===== src/rtl/vmem_arbiter.sv =====
// Video memory arbiter: display/coprocessor share the read port, CPU/coprocessor share the write port,
// and front/back buffer selection swaps only at a frame boundary.
module vmem_arbiter #(
  parameter int ADDR_W = 17,
  parameter int IMG_AW = 16,
  parameter int DATA_W = 12
) (
  input  logic              clk,
  input  logic              rst_n,
  // display scan-out
  input  logic              disp_req,
  input  logic [IMG_AW-1:0] disp_addr,
  output logic              disp_rvalid,
  output logic [DATA_W-1:0] disp_rdata,
  // coprocessor read
  input  logic              cp_rd_valid,
  output logic              cp_rd_ready,
  input  logic [ADDR_W-1:0] cp_rd_addr,
  output logic              cp_rvalid,
  output logic [DATA_W-1:0] cp_rdata,
  // CPU write
  input  logic              cpu_wr_valid,
  output logic              cpu_wr_ready,
  input  logic [ADDR_W-1:0] cpu_waddr,
  input  logic [DATA_W-1:0] cpu_wdata,
  // coprocessor write
  input  logic              cp_wr_valid,
  output logic              cp_wr_ready,
  input  logic [ADDR_W-1:0] cp_waddr,
  input  logic [DATA_W-1:0] cp_wdata,
  // buffer swap
  input  logic              swap_req,
  input  logic              vsync,
  output logic              front_sel,
  output logic              swap_pending,
  // memory side
  output logic              mem_we,
  output logic [ADDR_W-1:0] mem_waddr,
  output logic [DATA_W-1:0] mem_wdata,
  output logic [ADDR_W-1:0] mem_raddr,
  input  logic [DATA_W-1:0] mem_rdata
);

  // Handshake: a request transfers in any cycle where valid and ready are both high; ready is
  // combinational and never depends on the requester's own data. Read returns have no back-pressure.

  // ---------------------------------------------------------------- read port
  logic rd_fire;
  logic rd_vld_q;
  logic rd_src_disp_q;

  assign cp_rd_ready = ~disp_req;
  assign rd_fire     = disp_req | (cp_rd_valid & cp_rd_ready);
  assign mem_raddr   = disp_req ? {front_sel, disp_addr} : cp_rd_addr;

  // One flag per fired read steers the single returning word to its owner.
  always_ff @(posedge clk or negedge rst_n) begin
    if (!rst_n) begin
      rd_vld_q      <= 1'b0;
      rd_src_disp_q <= 1'b0;
    end else begin
      rd_vld_q      <= rd_fire;
      rd_src_disp_q <= disp_req;
    end
  end

  assign disp_rvalid = rd_vld_q & rd_src_disp_q;
  assign cp_rvalid   = rd_vld_q & ~rd_src_disp_q;
  assign disp_rdata  = mem_rdata;
  assign cp_rdata    = mem_rdata;

  // ---------------------------------------------------------------- write port
  logic wr_conflict;
  logic grant_cpu;
  logic grant_cp;
  logic rr_cp_first;   // 1: coprocessor wins the next conflict

  assign wr_conflict = cpu_wr_valid & cp_wr_valid;

  always_comb begin
    grant_cpu = 1'b0;
    grant_cp  = 1'b0;
    if (wr_conflict) begin
      grant_cpu = ~rr_cp_first;
      grant_cp  = rr_cp_first;
    end else begin
      grant_cpu = cpu_wr_valid;
      grant_cp  = cp_wr_valid;
    end
  end

  // The pointer only moves when both sides actually competed.
  always_ff @(posedge clk or negedge rst_n) begin
    if (!rst_n) begin
      rr_cp_first <= 1'b0;
    end else if (wr_conflict) begin
      rr_cp_first <= grant_cpu;
    end
  end

  assign cpu_wr_ready = grant_cpu;
  assign cp_wr_ready  = grant_cp;
  assign mem_we       = grant_cpu | grant_cp;
  assign mem_waddr    = grant_cp ? cp_waddr : cpu_waddr;
  assign mem_wdata    = grant_cp ? cp_wdata : cpu_wdata;

  // ---------------------------------------------------------------- buffer swap
  // A swap_req arriving together with the consuming vsync re-arms pending for the next frame.
  always_ff @(posedge clk or negedge rst_n) begin
    if (!rst_n) begin
      front_sel    <= 1'b0;
      swap_pending <= 1'b0;
    end else if (vsync && swap_pending) begin
      front_sel    <= ~front_sel;
      swap_pending <= swap_req;
    end else if (swap_req) begin
      swap_pending <= 1'b1;
    end
  end

endmodule

===== config.mk =====
export PLATFORM = asap7
export DESIGN_NAME = vmem_arbiter
export DESIGN_NICKNAME = d
export VERILOG_FILES = /design/src/rtl/vmem_arbiter.sv
export SDC_FILE = /design/constraint.sdc
export NUM_CORES = 1
export LEC_CHECK = 0
export BUFFER_PORTS_ARGS = -buffer_cell BUFx2_ASAP7_75t_R
export CAP_MARGIN = 40
export CORE_AREA = 0.8 0.8 7.7 7.9
export CORNER = WC
export DETAILED_ROUTE_END_ITERATION = 12
export DIE_AREA = 0 0 8.5 8.7
export PLACE_DENSITY = 0.85
export SLEW_MARGIN = 20
export SYNTH_ARGS = -nofsm -noshare
export SYNTH_HDL_FRONTEND = slang
export SYNTH_SLANG_ARGS = --single-unit
export TNS_END_PERCENT = 10

===== constraint.sdc =====
# times in ps, capacitances in fF
create_clock -name clk -period 870 [get_ports clk]
set_clock_uncertainty 20 [all_clocks]
set_input_delay 87 -clock clk [delete_from_list [all_inputs] [get_ports clk]]
set_output_delay 87 -clock clk [all_outputs]
set_load 3 [all_outputs]

======== Word level (Yosys, flattened, before mapping) ========
Index checks and enable logic that the tools add are counted.
cells by class
  magnitude comparators ................... 0
  $add $sub $neg .......................... 0
  bitwise logic cells ..................... 10
  shift operators ......................... 0
  divide/modulo/power cells ............... 0
  eq/ne operators ......................... 0
  multiplexer cells ....................... 7
  multipliers ............................. 0
  reduce and logical (&&, ||, !) cells .... 2
operator list
  operator            count
  17-bit 2-to-1 mux   2
  12-bit 2-to-1 mux   1
  1-bit bitwise AND   4
  1-bit 2-to-1 mux    4
  1-bit inverter      4
  1-bit bitwise OR    2
  2-bit nonzero test  1
  1-bit logical AND   1
word-level totals
  memories ................................ 0
  register bits after elaboration ......... 5
  memory bits (read-only) ................. 0
  logic and storage cells ................. 24
  bits in latches ......................... 0
  bits in writable memories ............... 0

======== Longest topological paths before layout ========
Gate-level depths: netlist of run 1.
  word-level depth ........................ 3
  depth in mapped cells ................... 5
  mapped depth without buffers ............ 3

======== Least setup slack after synthesis of run 1 ========
Ideal clock, no wire load.
  path kind ............................... reg2out
  start ................................... reg rr_cp_first
  end ..................................... out mem_wdata[10]
  cell stages (with the launch flop) ...... 6
  setup slack ............................. 489.8 ps
  path buffers ............................ 2
  data arrival time ....................... 273.2 ps
  cell sequence ........................... DFFASRHQNx1 NAND2x2 BUFx12f BUFx12f AND3x1 AO21x2
on the way
  word-level cells in the longest chain between the ends .. 2
ends and longest elaborated chain
  element                 line  source
  start, declared         76    logic rr_cp_first;
  start signal, assigned  97    rr_cp_first <= grant_cpu;
  1-bit 2-to-1 mux        83    if (wr_conflict) begin
  12-bit 2-to-1 mux       105   assign mem_wdata = grant_cp ? cp_wdata : cpu_wdata;
  end, declared           39    output logic [DATA_W-1:0] mem_wdata,
No other way between the ends.

======== Final worst setup path of run 1 ========
  start ................................... in cp_wr_valid
  end ..................................... out mem_wdata[1]
on the way
  word-level cells in the longest chain between the ends .. 3
ends and longest elaborated chain
  element                line  source
  start, declared        27    input logic cp_wr_valid,
  1-bit bitwise AND      78    assign wr_conflict = cpu_wr_valid & cp_wr_valid;
  1-bit 2-to-1 mux (*)   83
  12-bit 2-to-1 mux (*)  105
Mark *: on every way between the ends. The rest lies on a longest branch, timed or not.

==> flow_metrics.tcl, run 1 <==
set metrics [dict create \
    htreeDepth 1 \
    grt_max_degree 33 \
    ys_seq_elements 5 \
    post-place-ws_ps 344 \
    die_y_um 8.70 \
    postCtsSetupBuffers 0 \
    dp_cells 326 \
    nFillCells 266 \
    synth_cells 153 \
    endpoint_kind "output port" \
    globalRouteOverflowTotal 0 \
    crit_required_ps 763 \
    syn_area_sq_um 15.0 \
    hold_violations 0 \
    rrSetupSlack_ps 642 \
    hold_path_class "primary input to asynchronous set/reset pin" \
    worst_setup_path_start_kind "primary input" \
    tightest_slew_ps 167 \
    drv_slew 0 \
    tritoncts "done" \
    wl_per_cell_um 1.49 \
    cts_root_buffer "BUFx2" \
    fin_crit_ps 523 \
    num_vias 1857 \
    place_congestion 0.570 \
    wl_m4_um 131 \
    numCtsBuffers 3 \
    track_usage 0.0773 \
    diodes 0 \
    synth_area_leaders "AO21x1, AND3x1, DFFASRHQNx1, BUFx2, AND2x2" \
    start_util 0.312 \
    clk_latency_ps 51 \
    numClockSinks 5 \
    die_w_um 8.50 \
    cp_max_fo 32 \
    yosysSeqAreaShare 0.126 \
    layout_commonest_cell "BUFx2" \
    grt_setup_unrepaired "false" \
    crit_arrival_ps 416 \
    ctsResizeCount 0 \
    wl_m3_um 177 \
    core_sq_um 48.1 \
    final_antenna_net_count 0 \
    ys_warn_count 1 \
    finalSetupTns_ps 0 \
    cts_max_path_buffers 2 \
    synth.avg_cell_area_sq_um 0.0981 \
    synth.top_cell.area_share 0.222 \
    fmax_ghz 1.91 \
    routed_wl_um 491 \
    timing.hold.ws_ps 7.53 \
    fin_crit_sh 0.601 \
    peakVddDrop_v 0.000571 \
    dp_hpwl_um 431 \
    wl_m2_um 142 \
    cts.hold.buffers_added 0 \
    layout_setup_ws_ps 347 \
    dieArea_sq_um 74.0 \
    viasPerCell 5.63 \
    io_buffers 152 \
    ys_types 20 \
    leakage_nw 281 \
    grt_pass1_wl_um 738 \
    worst-setup-path-type "primary input to output port" \
    maxSlewHeadroom 0.478 \
    setup_viol_count_final 0 \
    instances_no_fill 330 \
    io_pins 189 \
    max_cap_violations 0 \
    first_pass_iters 2 \
    outcome "completed" \
    final_cell_mix "BUFx2, AO21x1, AND3x1, AND2x2, AO21x2" \
    areaGrowthSynthToFinish_pct 66.1 \
    clk_pin_slew_ps 18 \
    yosys.area.top_type "AO21x1" \
    layout-drive-gt1-share 0.701 \
    drt_iter0_drc 20 \
    power.density_nw_per_um2 2340 \
    grt_pass1_vias 1807 \
    drc 0 \
    core.rowCount 26 \
    nNetsFinal 390 \
]
-- metal layers --
layer,up-vias,global-route usage,share of wire
M3,201,0.128,0.36
M6,0,0.00865,0.0081
M2,827,0.137,0.29
M7,-,0,0
M5,18,0.0329,0.073
M1,737,-,-
M4,74,0.0852,0.27
-- sequential cells by signal, summed over array words and instances (netlist names) --
name	count
front_sel	1
rr_cp_first	1
rd_src_disp_q	1
swap_pending	1
rd_vld_q	1
-- power breakdown --
group	total (W)	internal [W]	switching (W)
clock	0.00000562	0.00000357	0.00000204
combinational	0.0000444	0.0000226	0.0000215
sequential	0.00000820	0.00000678	0.00000141
total	0.0000582	0.0000330	0.0000250
-- stage by stage --
| stage | power (W) | instance area [sq um] | util |
|---|---|---|---|
| global placement | 0.0000526 | 24.6 | 0.512 |
| global route | 0.0000606 | 24.9 | 0.518 |
| detailed placement | 0.0000530 | 24.6 | 0.512 |
| finish | 0.0000582 | 24.9 | 0.518 |
| CTS | 0.0000587 | 24.9 | 0.518 |
| floorplan | 0.0000431 | 15.2 | - |
-- cell families after synthesis --
group / Yosys count / synth area share
flops: 5 / 0.126
other cells: 1 / 0.00292
simple gates: 53 / 0.315
buf+inv: 43 / 0.238
xor+xnor: 2 / 0.0214
compound gates: 49 / 0.296
-- path summary, 6_finish.rpt --
path                                    from            to  cells after the start
max in group asynchronous              rst_n      rd_vld_q                      1
worst max register to register  swap_pending     front_sel                      3
worst min register to register  swap_pending  swap_pending                      2
worst min-delay path                   rst_n   rr_cp_first                      1
min in group clk                    swap_req  swap_pending                      2
worst max-delay path             cp_wr_valid  mem_wdata[1]                      6
-- critical path, cell delays in order --
cell and delay, ps:
BUFx2 85, INVx2 29, AO21x1 37, BUFx2 75, AO21x2 59, BUFx2 37
-- synth_stat cells --
cell,number
BUFx4f,2
AO21x1,38
BUFx3,6
AO21x2,10
INVx2,1
OR2x2,1
BUFx12f,2
INVx1,5
BUFx2,25
INVx3,1
OR2x4,1
TIEHIx1,1
NOR2x1,1
NAND2x2,1
XNOR2x2,2
AND3x1,29
DFFASRHQNx1,5
OA21x2,1
AND2x2,20
BUFx5,1
-- cell type report --
class | count | area, sq um | area share
inverters | 7 | 0.350 | 0.0140
clock buffers | 4 | 0.292 | 0.0117
multi-input cells | 104 | 9.49 | 0.381
flip-flops and latches | 5 | 1.90 | 0.0761
well taps | 52 | 1.52 | 0.0609
tie cells | 5 | 0.219 | 0.00878
repair buffers | 153 | 11.2 | 0.448
Note: power is estimated with default switching activity, not from simulation.
==> run 2: changes to the inputs <==
CORE_AREA = 0.8 0.8 7.9 8.1   (was 0.8 0.8 7.7 7.9)
DIE_AREA = 0 0 8.7 8.9   (was 0 0 8.5 8.7)
PLACE_DENSITY = 0.81   (was 0.85)
clock period = 490 ps   (was 870 ps; I/O delays follow)
==> run 2 against run 1 <==
Design area rose by 1.1%; critical path depth decreased by 2; highest routed layer unchanged; combinational power rose by 78%; first-iteration DRC count up 50%; cell count up 1.5%; global-route usage grew 0.19 points; count of clock-buffer cells in the layout is the same; largest power group unchanged; via count grew 0.59%.
==> flow_metrics.tcl, run 2 (synthesis results as in run 1) <==
set metrics [dict create \
    grt_max_degree 32 \
    start_util 0.291 \
    grt_pass1_wl_um 804 \
    crit_required_ps 421 \
    routed_wl_um 514 \
    worst_setup_path_start_kind "flop" \
    wl_m4_um 124 \
    drv_slew 0 \
    final_cell_mix "BUFx2, AO21x1, AND3x1, AND2x2, AO21x2" \
    dieArea_sq_um 77.4 \
    dp_hpwl_um 452 \
    clk_latency_ps 52 \
    critPathMostFrequentCell "BUFx2" \
    min_path_cells 2 \
    tritoncts "done" \
    holdPathEnd "swap_pending" \
    final_antenna_net_count 0 \
    path_cells "AO21x1 > BUFx2 > AO21x2 > BUFx2" \
    core_sq_um 51.6 \
    drt_iter0_drc 30 \
    drc 0 \
    cts_max_path_buffers 2 \
    clk_pin_slew_ps 18 \
    globalRouteOverflowTotal 0 \
    nNetsFinal 393 \
    peakVddDrop_v 0.00111 \
    cts_root_buffer "BUFx2" \
    worst-setup-path-type "flop to output port" \
    die_w_um 8.70 \
    hold_violations 0 \
    wl_m2_um 162 \
    power.density_nw_per_um2 4110 \
    num_vias 1868 \
    crit_slowest_cell "DFFASRHQNx1" \
    io_buffers 152 \
    wl_m3_um 181 \
    track_usage 0.0792 \
    reg2reg_depth 3 \
    postCtsSetupBuffers 0 \
    areaGrowthSynthToFinish_pct 67.9 \
    fin_crit_ps 456 \
    cp_max_fo 30 \
    crit_buf_inv 2 \
    fmax_ghz 2.20 \
    viasPerCell 5.58 \
    finalSetupTns_ps 0 \
    first_pass_iters 4 \
    r2r-end "front_sel" \
    diodes 0 \
    hold_path_class "primary input to flop" \
    numClockSinks 5 \
    core.rowCount 27 \
    setup_viol_count_final 0 \
    endpoint_kind "output port" \
    layout-drive-gt1-share 0.705 \
    maxSlewHeadroom 0.508 \
    fin_crit_sh 0.930 \
    crit_arrival_ps 387 \
    tightest_slew_ps 157 \
    die_y_um 8.90 \
    htreeDepth 1 \
    max_cap_violations 0 \
    layout_commonest_cell "BUFx2" \
    r2r-start "swap_pending" \
    numCtsBuffers 3 \
    io_pins 189 \
    rrSetupSlack_ps 260 \
    cp_top_family "flip-flops" \
    grt_setup_unrepaired "false" \
    leakage_nw 283 \
    outcome "completed" \
    wl_per_cell_um 1.53 \
    timing.hold.ws_ps 4.24 \
    critical-path-max-stage-delay_ps 115 \
    hold_start "swap_req" \
    grt_pass1_vias 1908 \
    place_congestion 0.548 \
]
-- run 2: report_power, final --
| part | total (W) | internal (W) | switching, W |
|---|---|---|---|
| Sequential | 0.0000145 | 0.0000120 | 0.00000249 |
| Combinational | 0.0000789 | 0.0000404 | 0.0000383 |
| Clock | 0.0000102 | 0.00000635 | 0.00000381 |
-- run 2: area by class of cell --
| type | instances | area, sq um |
|---|---|---|
| tie | 5 | 0.219 |
| inverter | 7 | 0.350 |
| clock buffer | 4 | 0.292 |
| fill | 290 | 26.4 |
| sequential | 5 | 1.90 |
| timing repair buffer | 156 | 11.4 |
| multi-input combinational | 104 | 9.49 |
| tap | 54 | 1.57 |
-- run 2: how the worst max path moves through the flow --
stage / start / end / cells past startpoint
after floorplan: rr_cp_first / mem_wdata[10] / 5
final: rr_cp_first / mem_wdata[1] / 4
after global routing: rr_cp_first / mem_wdata[9] / 4
after global placement: rr_cp_first / mem_wdata[5] / 4
after detailed placement: rr_cp_first / mem_wdata[2] / 4
after CTS: rr_cp_first / mem_wdata[2] / 4
-- run 2: timing repair --
action	4_1_cts	5_1_grt
gates resized for setup	0	0
endpoints found under the setup margin	0	0
hold endpoints to repair	5	0
hold buffers	2	0
-- run 2: routing by layer --
metal	vias up	track usage	part of all wire
M6	0	0.0103	0.014
M1	743	-	-
M2	840	0.144	0.32
M5	24	0.0293	0.074
M3	195	0.131	0.35
M4	66	0.0836	0.24
M7	-	0	0
-- run 2: metrics by stage --
stage / instances / instance area, sq um / total power (W) / util / setup slack [ps]
after floorplan: 157 / 15.2 / 0.0000763 / - / 148
after global placement: 329 / 24.8 / 0.0000931 / 0.480 / 95.3
after detailed placement: 329 / 24.8 / 0.0000940 / 0.480 / 93.1
after CTS: 335 / 25.2 / 0.000104 / 0.489 / 34.2
after global routing: 335 / 25.2 / 0.000109 / 0.489 / 20.3
final: 335 / 25.2 / 0.000104 / 0.489 / 34.4
-- run 2: worst register-to-register path, stage delays in order (launching register included) --
cell,delay [ps]
DFFASRHQNx1,86
INVx1,27
AND2x2,34
XNOR2x2,32
==> run 3: changes to the inputs <==
PLACE_DENSITY = 0.79   (was 0.81)
==> run 3 against run 2 <==
Cell count did not move; first-iteration DRC count fell by 40%; non-clock buffer count did not move; maximum frequency rose by 0.16%; global-route usage fell by 0.31 points; clock power barely moved; power fell by 0.27%; flip-flop and latch count did not move; critical path type unchanged; largest cell class unchanged.
==> flow_metrics.tcl, run 3 (synthesis results as in run 1) <==
set metrics [dict create \
    outcome "completed" \
    clk_pin_slew_ps 18 \
    wl_m2_um 159 \
    io_buffers 152 \
    diodes 0 \
    r2r-end "front_sel" \
    clk_latency_ps 51 \
    reg2reg_depth 3 \
    track_usage 0.0761 \
    die_y_um 8.90 \
    endpoint_kind "output port" \
    nNetsFinal 393 \
    final_cell_mix "BUFx2, AO21x1, AND3x1, AND2x2, AO21x2" \
    peakVddDrop_v 0.00117 \
    globalRouteOverflowTotal 0 \
    postCtsSetupBuffers 0 \
    cp_max_fo 30 \
    cts_max_path_buffers 2 \
    rrSetupSlack_ps 261 \
    maxSlewHeadroom 0.503 \
    start_util 0.291 \
    crit_required_ps 421 \
    holdPathEnd "swap_pending" \
    first_pass_iters 3 \
    dp_hpwl_um 435 \
    wl_per_cell_um 1.48 \
    core.rowCount 27 \
    drc 0 \
    worst-setup-path-type "flop to output port" \
    grt_pass1_vias 1918 \
    numClockSinks 5 \
    cts_root_buffer "BUFx2" \
    core_sq_um 51.6 \
    drt_iter0_drc 18 \
    timing.hold.ws_ps 5.55 \
    r2r-start "swap_pending" \
    setup_viol_count_final 0 \
    htreeDepth 1 \
    tightest_slew_ps 159 \
    routed_wl_um 496 \
    min_path_cells 2 \
    ctsResizeCount 0 \
    layout-drive-gt1-share 0.705 \
    finalSetupTns_ps 0 \
    numCtsBuffers 3 \
    hold_violations 0 \
    die_w_um 8.70 \
    hold_start "swap_req" \
    io_pins 189 \
    nFillCells 330 \
    fmax_ghz 2.20 \
    place_congestion 0.532 \
    dieArea_sq_um 77.4 \
    fin_crit_sh 0.928 \
    drv_slew 0 \
    num_vias 1850 \
    viasPerCell 5.52 \
    wl_m3_um 168 \
    grt_pass1_wl_um 784 \
    crit_arrival_ps 386 \
    layout_commonest_cell "BUFx2" \
    leakage_nw 283 \
    hold_path_class "primary input to flop" \
    grt_max_degree 32 \
    tritoncts "done" \
    grt_setup_unrepaired "false" \
    max_cap_violations 0 \
    final_antenna_net_count 0 \
    power.density_nw_per_um2 4100 \
    worst_setup_path_start_kind "flop" \
    cts.hold.buffers_added 2 \
    wl_m4_um 124 \
    areaGrowthSynthToFinish_pct 67.9 \
    fin_crit_ps 455 \
]
[run 3: cell counts in the layout (fill, tap and decap cells not counted)]
No cell type changed its count.
[run 3: how the worst max path moves through the flow]
stage,from,end,slack [ps],cells past startpoint
2_1_floorplan,rr_cp_first,mem_wdata[10],148,5
3_3_place_gp,rr_cp_first,mem_wdata[3],96,4
3_5_place_dp,rr_cp_first,mem_wdata[4],90,4
4_1_cts,rr_cp_first,mem_wdata[4],31,4
5_1_grt,rr_cp_first,mem_wdata[7],20,4
6_report,rr_cp_first,mem_wdata[3],35,4
[run 3: per-stage QoR]
step / setup WS, ps / util / std cells / cell area (sq um) / power, W
final: 35.2 / 0.489 / 335 / 25.2 / 0.000103
after global routing: 20.4 / 0.489 / 335 / 25.2 / 0.000108
after CTS: 30.9 / 0.489 / 335 / 25.2 / 0.000104
after detailed placement: 89.7 / 0.480 / 329 / 24.8 / 0.0000938
after global placement: 96.1 / 0.480 / 329 / 24.8 / 0.0000932
after floorplan: 148 / - / 157 / 15.2 / 0.0000763
[run 3: per-layer routing]
metal,GRT usage,part of all wire,up-vias
M5,0.0305,0.077,23
M3,0.124,0.34,205
M2,0.145,0.32,817
M6,0.00862,0.010,0
M7,0,0,-
M4,0.0741,0.25,62
M1,-,-,743
[run 3: power breakdown]
part           internal, W  switching [W]
sequential       0.0000120     0.00000249
clock           0.00000635     0.00000359
combinational    0.0000404      0.0000382
[run 3: cell type report]
class                   instances  area, sq um  share of cell area
flip-flops and latches          5         1.90              0.0752
clock buffers                   4        0.292              0.0116
well taps                      54         1.57              0.0625
inverters                       7        0.350              0.0139
repair buffers                156         11.4               0.451
tie cells                       5        0.219             0.00868
multi-input cells             104         9.49               0.377
[run 3: worst max-delay path, cell delays in order, from the launching register on]
cell,delay (ps)
DFFASRHQNx1,115
AO21x1,46
BUFx2,75
AO21x2,58
BUFx2,37
